--- src/rtl/board_turn_ctrl_if.sv ---
`default_nettype none
// ============================================================================
//  Module      : board_turn_ctrl_if
//  Description : Button/board bundle between the input conditioning logic,
//                the board controller and the display renderers.
//  Revision    : 1.0  initial release
// ============================================================================
interface board_turn_ctrl_if #(
   parameter int CELLS   = 16,
   parameter int VAL_W   = 4,
   parameter int SCORE_W = 4
);
   logic                       move;
   logic                       select;
   logic                       load;
   logic [CELLS*VAL_W-1:0]     load_vals;
   logic [$clog2(CELLS)-1:0]   cursor;
   logic [2*CELLS-1:0]         cell_state;
   logic                       player;
   logic [SCORE_W-1:0]         score0;
   logic [SCORE_W-1:0]         score1;
   logic [7:0]                 counter;
   logic [2:0]                 state;
   logic                       done;

   // Producer of button/board inputs, consumer of board status
   modport master (
      output move, select, load, load_vals,
      input  cursor, cell_state, player, score0, score1, counter, state, done
   );

   // The board controller itself
   modport slave (
      input  move, select, load, load_vals,
      output cursor, cell_state, player, score0, score1, counter, state, done
   );
endinterface
`default_nettype wire

--- src/rtl/board_turn_ctrl.sv ---
`default_nettype none
// ============================================================================
//  Module      : board_turn_ctrl
//  Description : Card-matching game board: cursor movement, card reveal,
//                pair compare, per-player scoring and turn alternation.
//                Optional idle-turn timeout enabled by defining
//                BOARD_TURN_TIMEOUT_EN.
//  Revision    : 1.0  initial release
// ============================================================================
module board_turn_ctrl #(
   parameter int CELLS    = 16,
   parameter int VAL_W    = 4,
   parameter int SCORE_W  = 4,
   parameter int HIDE_CYC = 50,
   parameter int TURN_CYC = 1000
) (
   input  wire logic          clk,
   input  wire logic          rst,
   board_turn_ctrl_if.slave   bus
);

   localparam int IDX_W = $clog2(CELLS);
   localparam int HT_W  = $clog2(HIDE_CYC + 1);

   localparam logic [1:0] c_cell_hidden   = 2'b00;
   localparam logic [1:0] c_cell_revealed = 2'b01;
   localparam logic [1:0] c_cell_matched  = 2'b10;

   typedef enum logic [2:0] {
      S_IDLE  = 3'd0,
      S_PICK1 = 3'd1,
      S_PICK2 = 3'd2,
      S_SHOW  = 3'd3,
      S_OVER  = 3'd4
   } state_t;

   state_t                r_state,   w_state_n;
   logic [IDX_W-1:0]      r_cursor,  w_cursor_n;
   logic [2*CELLS-1:0]    r_cells,   w_cells_n;
   logic                  r_player,  w_player_n;
   logic [SCORE_W-1:0]    r_score0,  w_score0_n;
   logic [SCORE_W-1:0]    r_score1,  w_score1_n;
   logic [7:0]            r_counter, w_counter_n;
   logic [IDX_W-1:0]      r_first,   w_first_n;
   logic [HT_W-1:0]       r_hide,    w_hide_n;
   logic                  r_done,    w_done_n;
   logic                  r_prev_move;
   logic                  r_prev_select;
   logic [VAL_W-1:0]      r_vals [CELLS];

   logic                  w_move_p;
   logic                  w_sel_p;
   logic [1:0]            w_cur_cell;
   logic                  w_all_matched;
   logic                  w_turn_exp;

`ifdef BOARD_TURN_TIMEOUT_EN
   localparam int TT_W = $clog2(TURN_CYC + 1);
   logic [TT_W-1:0]       r_turn, w_turn_n;
`else
   logic                  w_unused_turn;
   assign w_unused_turn = (TURN_CYC > 0);
`endif

   function automatic logic [SCORE_W-1:0] sat_score(input logic [SCORE_W-1:0] v);
      return (&v) ? v : v + SCORE_W'(1);
   endfunction

   function automatic logic [7:0] sat_count(input logic [7:0] v);
      return (&v) ? v : v + 8'd1;
   endfunction

   assign w_move_p   = bus.move   & ~r_prev_move;
   assign w_sel_p    = bus.select & ~r_prev_select;
   assign w_cur_cell = r_cells[{r_cursor, 1'b0} +: 2];

   // True when the pair under compare (first, cursor) would finish the board
   always_comb begin
      w_all_matched = 1'b1;
      for (int i = 0; i < CELLS; i++) begin
         if (!(r_cells[2*i +: 2] == c_cell_matched ||
               IDX_W'(i) == r_first || IDX_W'(i) == r_cursor))
            w_all_matched = 1'b0;
      end
   end

   // Next-state and next-output logic for the turn FSM
   always_comb begin
      w_state_n   = r_state;
      w_cursor_n  = r_cursor;
      w_cells_n   = r_cells;
      w_player_n  = r_player;
      w_score0_n  = r_score0;
      w_score1_n  = r_score1;
      w_counter_n = r_counter;
      w_first_n   = r_first;
      w_hide_n    = r_hide;
      w_turn_exp  = 1'b0;
`ifdef BOARD_TURN_TIMEOUT_EN
      w_turn_n    = r_turn;
      if ((r_state == S_PICK1 || r_state == S_PICK2) && r_turn != '0) begin
         w_turn_n   = r_turn - TT_W'(1);
         w_turn_exp = (r_turn == TT_W'(1));
      end
`endif

      if (bus.load) begin
         w_state_n   = S_PICK1;
         w_cursor_n  = '0;
         w_cells_n   = '0;
         w_player_n  = 1'b0;
         w_score0_n  = '0;
         w_score1_n  = '0;
         w_counter_n = '0;
         w_first_n   = '0;
         w_hide_n    = '0;
      end else begin
         case (r_state)
            S_PICK1, S_PICK2: begin
               if (w_turn_exp) begin
                  // Turn ran out: hide whatever is face up and pass the turn
                  for (int i = 0; i < CELLS; i++) begin
                     if (r_cells[2*i +: 2] == c_cell_revealed)
                        w_cells_n[2*i +: 2] = c_cell_hidden;
                  end
                  w_player_n  = ~r_player;
                  w_counter_n = sat_count(r_counter);
                  w_state_n   = S_PICK1;
               end else if (w_sel_p) begin
                  // Select wins over a simultaneous move; non-hidden cells ignored
                  if (w_cur_cell == c_cell_hidden) begin
                     if (r_state == S_PICK1) begin
                        w_cells_n[{r_cursor, 1'b0} +: 2] = c_cell_revealed;
                        w_first_n = r_cursor;
                        w_state_n = S_PICK2;
                     end else if (r_vals[r_cursor] == r_vals[r_first]) begin
                        w_cells_n[{r_first,  1'b0} +: 2] = c_cell_matched;
                        w_cells_n[{r_cursor, 1'b0} +: 2] = c_cell_matched;
                        if (r_player) w_score1_n = sat_score(r_score1);
                        else          w_score0_n = sat_score(r_score0);
                        w_counter_n = sat_count(r_counter);
                        w_state_n   = w_all_matched ? S_OVER : S_PICK1;
                     end else begin
                        w_cells_n[{r_cursor, 1'b0} +: 2] = c_cell_revealed;
                        w_counter_n = sat_count(r_counter);
                        w_hide_n    = HT_W'(HIDE_CYC);
                        w_state_n   = S_SHOW;
                     end
                  end
               end else if (w_move_p) begin
                  w_cursor_n = (r_cursor == IDX_W'(CELLS - 1)) ? '0
                                                               : r_cursor + IDX_W'(1);
               end
            end
            S_SHOW: begin
               // Last SHOW cycle: turn the mismatched pair back over
               if (r_hide <= HT_W'(1)) begin
                  w_cells_n[{r_first,  1'b0} +: 2] = c_cell_hidden;
                  w_cells_n[{r_cursor, 1'b0} +: 2] = c_cell_hidden;
                  w_player_n = ~r_player;
                  w_hide_n   = '0;
                  w_state_n  = S_PICK1;
               end else begin
                  w_hide_n   = r_hide - HT_W'(1);
               end
            end
            default: ;
         endcase
      end

`ifdef BOARD_TURN_TIMEOUT_EN
      // Every fresh turn starts with a full timer
      if (w_state_n == S_PICK1 && (r_state != S_PICK1 || bus.load || w_turn_exp))
         w_turn_n = TT_W'(TURN_CYC);
`endif

      w_done_n = (w_state_n == S_OVER);
   end

   // FSM and status registers
   always_ff @(posedge clk) begin
      if (!rst) begin
         r_state       <= S_IDLE;
         r_cursor      <= '0;
         r_cells       <= '0;
         r_player      <= 1'b0;
         r_score0      <= '0;
         r_score1      <= '0;
         r_counter     <= '0;
         r_first       <= '0;
         r_hide        <= '0;
         r_done        <= 1'b0;
         r_prev_move   <= 1'b0;
         r_prev_select <= 1'b0;
      end else begin
         r_state       <= w_state_n;
         r_cursor      <= w_cursor_n;
         r_cells       <= w_cells_n;
         r_player      <= w_player_n;
         r_score0      <= w_score0_n;
         r_score1      <= w_score1_n;
         r_counter     <= w_counter_n;
         r_first       <= w_first_n;
         r_hide        <= w_hide_n;
         r_done        <= w_done_n;
         r_prev_move   <= bus.move;
         r_prev_select <= bus.select;
      end
   end

`ifdef BOARD_TURN_TIMEOUT_EN
   // Idle-turn timer
   always_ff @(posedge clk) begin
      if (!rst) r_turn <= '0;
      else      r_turn <= w_turn_n;
   end
`endif

   // Hidden card values, captured on load
   always_ff @(posedge clk) begin
      for (int i = 0; i < CELLS; i++) begin
         if (!rst)          r_vals[i] <= '0;
         else if (bus.load) r_vals[i] <= bus.load_vals[i*VAL_W +: VAL_W];
      end
   end

   assign bus.cursor     = r_cursor;
   assign bus.cell_state = r_cells;
   assign bus.player     = r_player;
   assign bus.score0     = r_score0;
   assign bus.score1     = r_score1;
   assign bus.counter    = r_counter;
   assign bus.state      = r_state;
   assign bus.done       = r_done;

endmodule
`default_nettype wire

--- src/flat_wrapper.sv ---
// flat-port wrapper written by rule: the top's interface ports become plain ports
module board_turn_ctrl_flat 
#(
   parameter int CELLS    = 16,
   parameter int VAL_W    = 4,
   parameter int SCORE_W  = 4,
   parameter int HIDE_CYC = 50,
   parameter int TURN_CYC = 1000
)
  (clk, rst, bus_move, bus_select, bus_load, bus_load_vals, bus_cursor, bus_cell_state, bus_player, bus_score0, bus_score1, bus_counter, bus_state, bus_done);
  board_turn_ctrl_if #(.CELLS(CELLS), .VAL_W(VAL_W), .SCORE_W(SCORE_W)) bus_i ();
  input  wire logic clk;
  input  wire logic rst;
  input wire logic [$bits(bus_i.move)-1:0] bus_move;
  input wire logic [$bits(bus_i.select)-1:0] bus_select;
  input wire logic [$bits(bus_i.load)-1:0] bus_load;
  input wire logic [$bits(bus_i.load_vals)-1:0] bus_load_vals;
  output wire logic [$bits(bus_i.cursor)-1:0] bus_cursor;
  output wire logic [$bits(bus_i.cell_state)-1:0] bus_cell_state;
  output wire logic [$bits(bus_i.player)-1:0] bus_player;
  output wire logic [$bits(bus_i.score0)-1:0] bus_score0;
  output wire logic [$bits(bus_i.score1)-1:0] bus_score1;
  output wire logic [$bits(bus_i.counter)-1:0] bus_counter;
  output wire logic [$bits(bus_i.state)-1:0] bus_state;
  output wire logic [$bits(bus_i.done)-1:0] bus_done;
  assign bus_i.move = bus_move;
  assign bus_i.select = bus_select;
  assign bus_i.load = bus_load;
  assign bus_i.load_vals = bus_load_vals;
  assign bus_cursor = bus_i.cursor;
  assign bus_cell_state = bus_i.cell_state;
  assign bus_player = bus_i.player;
  assign bus_score0 = bus_i.score0;
  assign bus_score1 = bus_i.score1;
  assign bus_counter = bus_i.counter;
  assign bus_state = bus_i.state;
  assign bus_done = bus_i.done;
  board_turn_ctrl #(.CELLS(CELLS), .VAL_W(VAL_W), .SCORE_W(SCORE_W), .HIDE_CYC(HIDE_CYC), .TURN_CYC(TURN_CYC)) u_core (.clk(clk), .rst(rst), .bus(bus_i));
endmodule
--- config.mk ---
export PLATFORM = asap7
export DESIGN_NAME = board_turn_ctrl_flat
export DESIGN_NICKNAME = d
export VERILOG_FILES = /design/src/rtl/board_turn_ctrl_if.sv /design/src/rtl/board_turn_ctrl.sv /design/src/flat_wrapper.sv
export SDC_FILE = /design/constraint.sdc
export NUM_CORES = 1
export LEC_CHECK = 0
export BUFFER_PORTS_ARGS = -buffer_cell BUFx2_ASAP7_75t_R
export CORE_MARGIN = 2.5
export CORE_UTILIZATION = 59
export CORNER = BC
export CTS_CLUSTER_SIZE = 30
export DETAILED_ROUTE_END_ITERATION = 8
export HOLD_SLACK_MARGIN = 8.0
export PLACE_DENSITY = 0.8
export SLEW_MARGIN = 5
export SYNTH_ARGS = -nofsm -noshare
export SYNTH_HDL_FRONTEND = slang
export SYNTH_SLANG_ARGS = --single-unit
--- constraint.sdc ---
# times in ps, capacitances in fF
create_clock -name clk -period 390 [get_ports clk]
set_clock_uncertainty 10 [all_clocks]
set_input_delay 39 -clock clk [delete_from_list [all_inputs] [get_ports clk]]
set_output_delay 39 -clock clk [all_outputs]
set_load 5 [all_outputs]
==> impl_metrics.csv <==
group,metric,value,unit
clock_tree,numCtsBuffers,17,
yosys,syn_area,124.5,sq um
clock_tree,root_buffer,"BUFx4",
yosys,yosysSeqAreaShare,0.3303,
clock_tree,cts_setup_buffers,0,
yosys,yosys_warnings,1,
yosys,synthArstFlopShare,0,
cells_and_area,num-nets-final,1324,
cells_and_area,filler_cell_count,1045,
place,place_worst_setup_slack,39.27,ps
worst_setup_path,cp_data_arrival_time,403,ps
pwr,p_seq_frac,0.399,
drt,detail-route-antenna-nets,0,
timing,rsz0062_at_grt,"no",
worst_hold_path,hp-class,"in2reg",
yosys,synth-seq-cells,141,
clock_tree,clk_path_buf_depth,2,
drt,firstDrtPassIters,4,
place,portBuffers,125,
timing,setup_viol,0,
timing,finalSetupTns,0,ps
floorplanning,coreArea,207.1,sq um
timing,fin_crit_sh,0.9187,
yosys,syn_inst,1024,
global_routing,grt_pass1_wl,5.047,mm
global_routing,grt_max_degree,131,
yosys,yosys.area.top_type,"DFFHQNx1",
cells_and_area,design_area,148.9,sq um
yosys,synth_area_leaders,"DFFHQNx1 (33%), OA211x2 (13%), NAND2x1 (12%), INVx1 (4.0%), AO21x1 (3.8%)",
pwr,vdd_ir_drop_max,0.003740,V
clock_tree,ctsHoldBuffers,136,
timing,slew_headroom,0.02045,
global_routing,grt_pass1_vias,9755,
floorplanning,chipHeight,19.52,um
clock_tree,clk_pin_slew_worst_paths,13,ps
clock_tree,cts.sinks,141,
clock_tree,cts_resized,0,
worst_setup_path,startpoint_type,"flip-flop",
clock_tree,cts_tree,"done",
drt,drc_errors,0,
timing,max_freq,2791,MHz
place,dp_hpwl,2.254,mm
yosys,syn_area_per_cell,0.1216,sq um
worst_setup_path,required,434,ps
clock_tree,clk-insertion-delay-late,64,ps
timing,hold_viol,0,
worst_setup_path,critPathKind,"reg2reg",
pwr,p_per_area,9942,nW/um^2
clock_tree,cts_max_level,4,
timing,period_needed,358.3,ps
pwr,p_leak,98.57,nW
yosys,syn-num-nets,1093,
pwr,clkPwrFrac,0.438,
timing,final-max-slew-violation-count,0,
cells_and_area,final_common_cell,"BUFx2",
drt,wl,3.250,mm
pwr,total_power,0.001481,W
yosys,yosys.area.top_type_share,0.3303,
global_routing,grt_usage,0.09984,
cells_and_area,antenna_cells,0,
pwr,p_sw,0.0003685,W
drt,drt-initial-drc-count,456,
floorplanning,num_rows,53,
worst_setup_path,path_max_fanout,23,
floorplanning,ios,126,
place,place_congestion,0.6000,
global_routing,grt_overflow,0,
timing,setup_slack,31.72,ps
cells_and_area,layout.cells.most_common_list,"BUFx2 (271), NAND2x1 (166), OA211x2 (140), DFFHQNx1 (140), INVx1 (113)",
drt,wl_m3,1.636,mm
floorplanning,initial_core_util,0.6010,
yosys,ys.flop_type,"DFFHQNx1",
cells_and_area,final_util,0.7191,
drt,via_count,10560,
pwr,pwr-share-comb,0.163,
drt,wl_per_cell,2.367,um
pwr,sw_frac_of_total,0.2489,
timing,worst_pin_slew,313.5,ps
worst_setup_path,end_kind,"flip-flop",
drt,routedLengthm2,1.091,mm
yosys,synth_cell_types,37,
pwr,p_int,0.001112,W
cells_and_area,area_growth,19.64,%
flow_run,drv_cap,0,
cells_and_area,layout-drive-gt1-share,0.4696,
drt,wl_m4,354,um
drt,routed_via_density,7.690,
floorplanning,dieWidth,19.52,um
outcome,status,"complete, no violations",
floorplanning,die_area,381.2,sq um
place,placed_area,132.4,sq um
-- state kept, by name (all words and copies together), names as in the netlist, named ones only --
register and flops:
u_core.r_vals 64, u_core.bus.cell_state 32, u_core.bus.counter 8, u_core.r_hide 6, u_core.bus.cursor 4, u_core.bus.score0 4, u_core.bus.score1 4, u_core.r_first 4
u_core.bus.state 3, u_core.bus.done 1, u_core.bus.player 1, u_core.r_prev_move 1, u_core.r_prev_select 1
-- stage by stage --
stage          std cells  hold WS, ps
6_report            1373        9.391
5_1_grt             1373        8.069
4_1_cts             1366        8.657
3_5_place_dp        1199        28.64
3_3_place_gp        1199        28.09
2_1_floorplan       1024        26.81
-- area by class of cell --
| class | count | area [sq um] | area share |
|---|---|---|---|
| clock buffers | 27 | 5.715 | 0.03838 |
| clock inverters | 4 | 0.3791 | 0.002546 |
| flip-flops and latches | 141 | 41.13 | 0.2762 |
| inverters | 115 | 5.088 | 0.03417 |
| well taps | 106 | 3.091 | 0.02076 |
| repair buffers | 286 | 21.23 | 0.1425 |
| multi-input cells | 694 | 72.29 | 0.4854 |
-- Yosys cell counts (9+ instances only) --
cell,n
OA21x2,36
OA211x2,140
AOI211x1,9
XNOR2x2,9
NOR2x1,23
OA33x2,19
AO21x1,54
INVx1,114
AOI221x1,14
OR2x2,25
OR4x1,13
NAND2x1,166
AOI21x1,13
AND2x2,41
DFFHQNx1,141
BUFx2,60
AND3x1,38
OR3x1,42
AND4x1,10
-- critical path, cell delays in order (launching register included) --
cell	delay, ps
DFFHQNx1	57
BUFx3	30
NAND2x1	16
AO21x1	14
AND5x1	30
AOI211x1	15
OR3x1	44
AO21x1	25
BUFx3	28
NOR2x2	38
AOI221x1	28
-- final timing paths --
| kind | to | cells after the start | slack, ps | from |
|---|---|---|---|---|
| worst min-delay path | u_core.r_vals[6][3] | 4 | 9 | bus_load_vals[27] |
| worst max-delay path | u_core.bus.cell_state[7] | 10 | 32 | u_core.bus.cursor[1] |
| worst min register to register | u_core.bus.score0[3] | 1 | 29 | u_core.bus.score0[3] |
| worst max register to register | u_core.bus.cell_state[7] | 10 | 32 | u_core.bus.cursor[1] |
-- power groups by stage --
stage | clock [W] | combinational (W) | sequential (W)
after CTS | 0.000648 | 0.000235 | 0.000590
final | 0.000649 | 0.000242 | 0.000590
after global routing | 0.000664 | 0.000250 | 0.000591
after detailed placement | 0 | 0.000204 | 0.000605
after floorplan | 0 | 0.000176 | 0.000601
after global placement | 0 | 0.000203 | 0.000606
-- cell families after synthesis --
group                  share of synthesized area
AND/OR/NAND/NOR                           0.2752
AO/OA/AOI/OAI                             0.2927
buffers and inverters                    0.08891
flip-flops                                0.3303
XOR/XNOR                                 0.01289
-- routing by layer --
layer  GRT usage  vias up  part of all wire
M1             -     4082                 -
M2        0.2055     5607              0.34
M3        0.2102      736              0.50
M4       0.03395      132              0.11
M5       0.03369        2             0.052
M6             0        0                 0
M7             0        -                 0
Power figures use the tool's default switching activity.
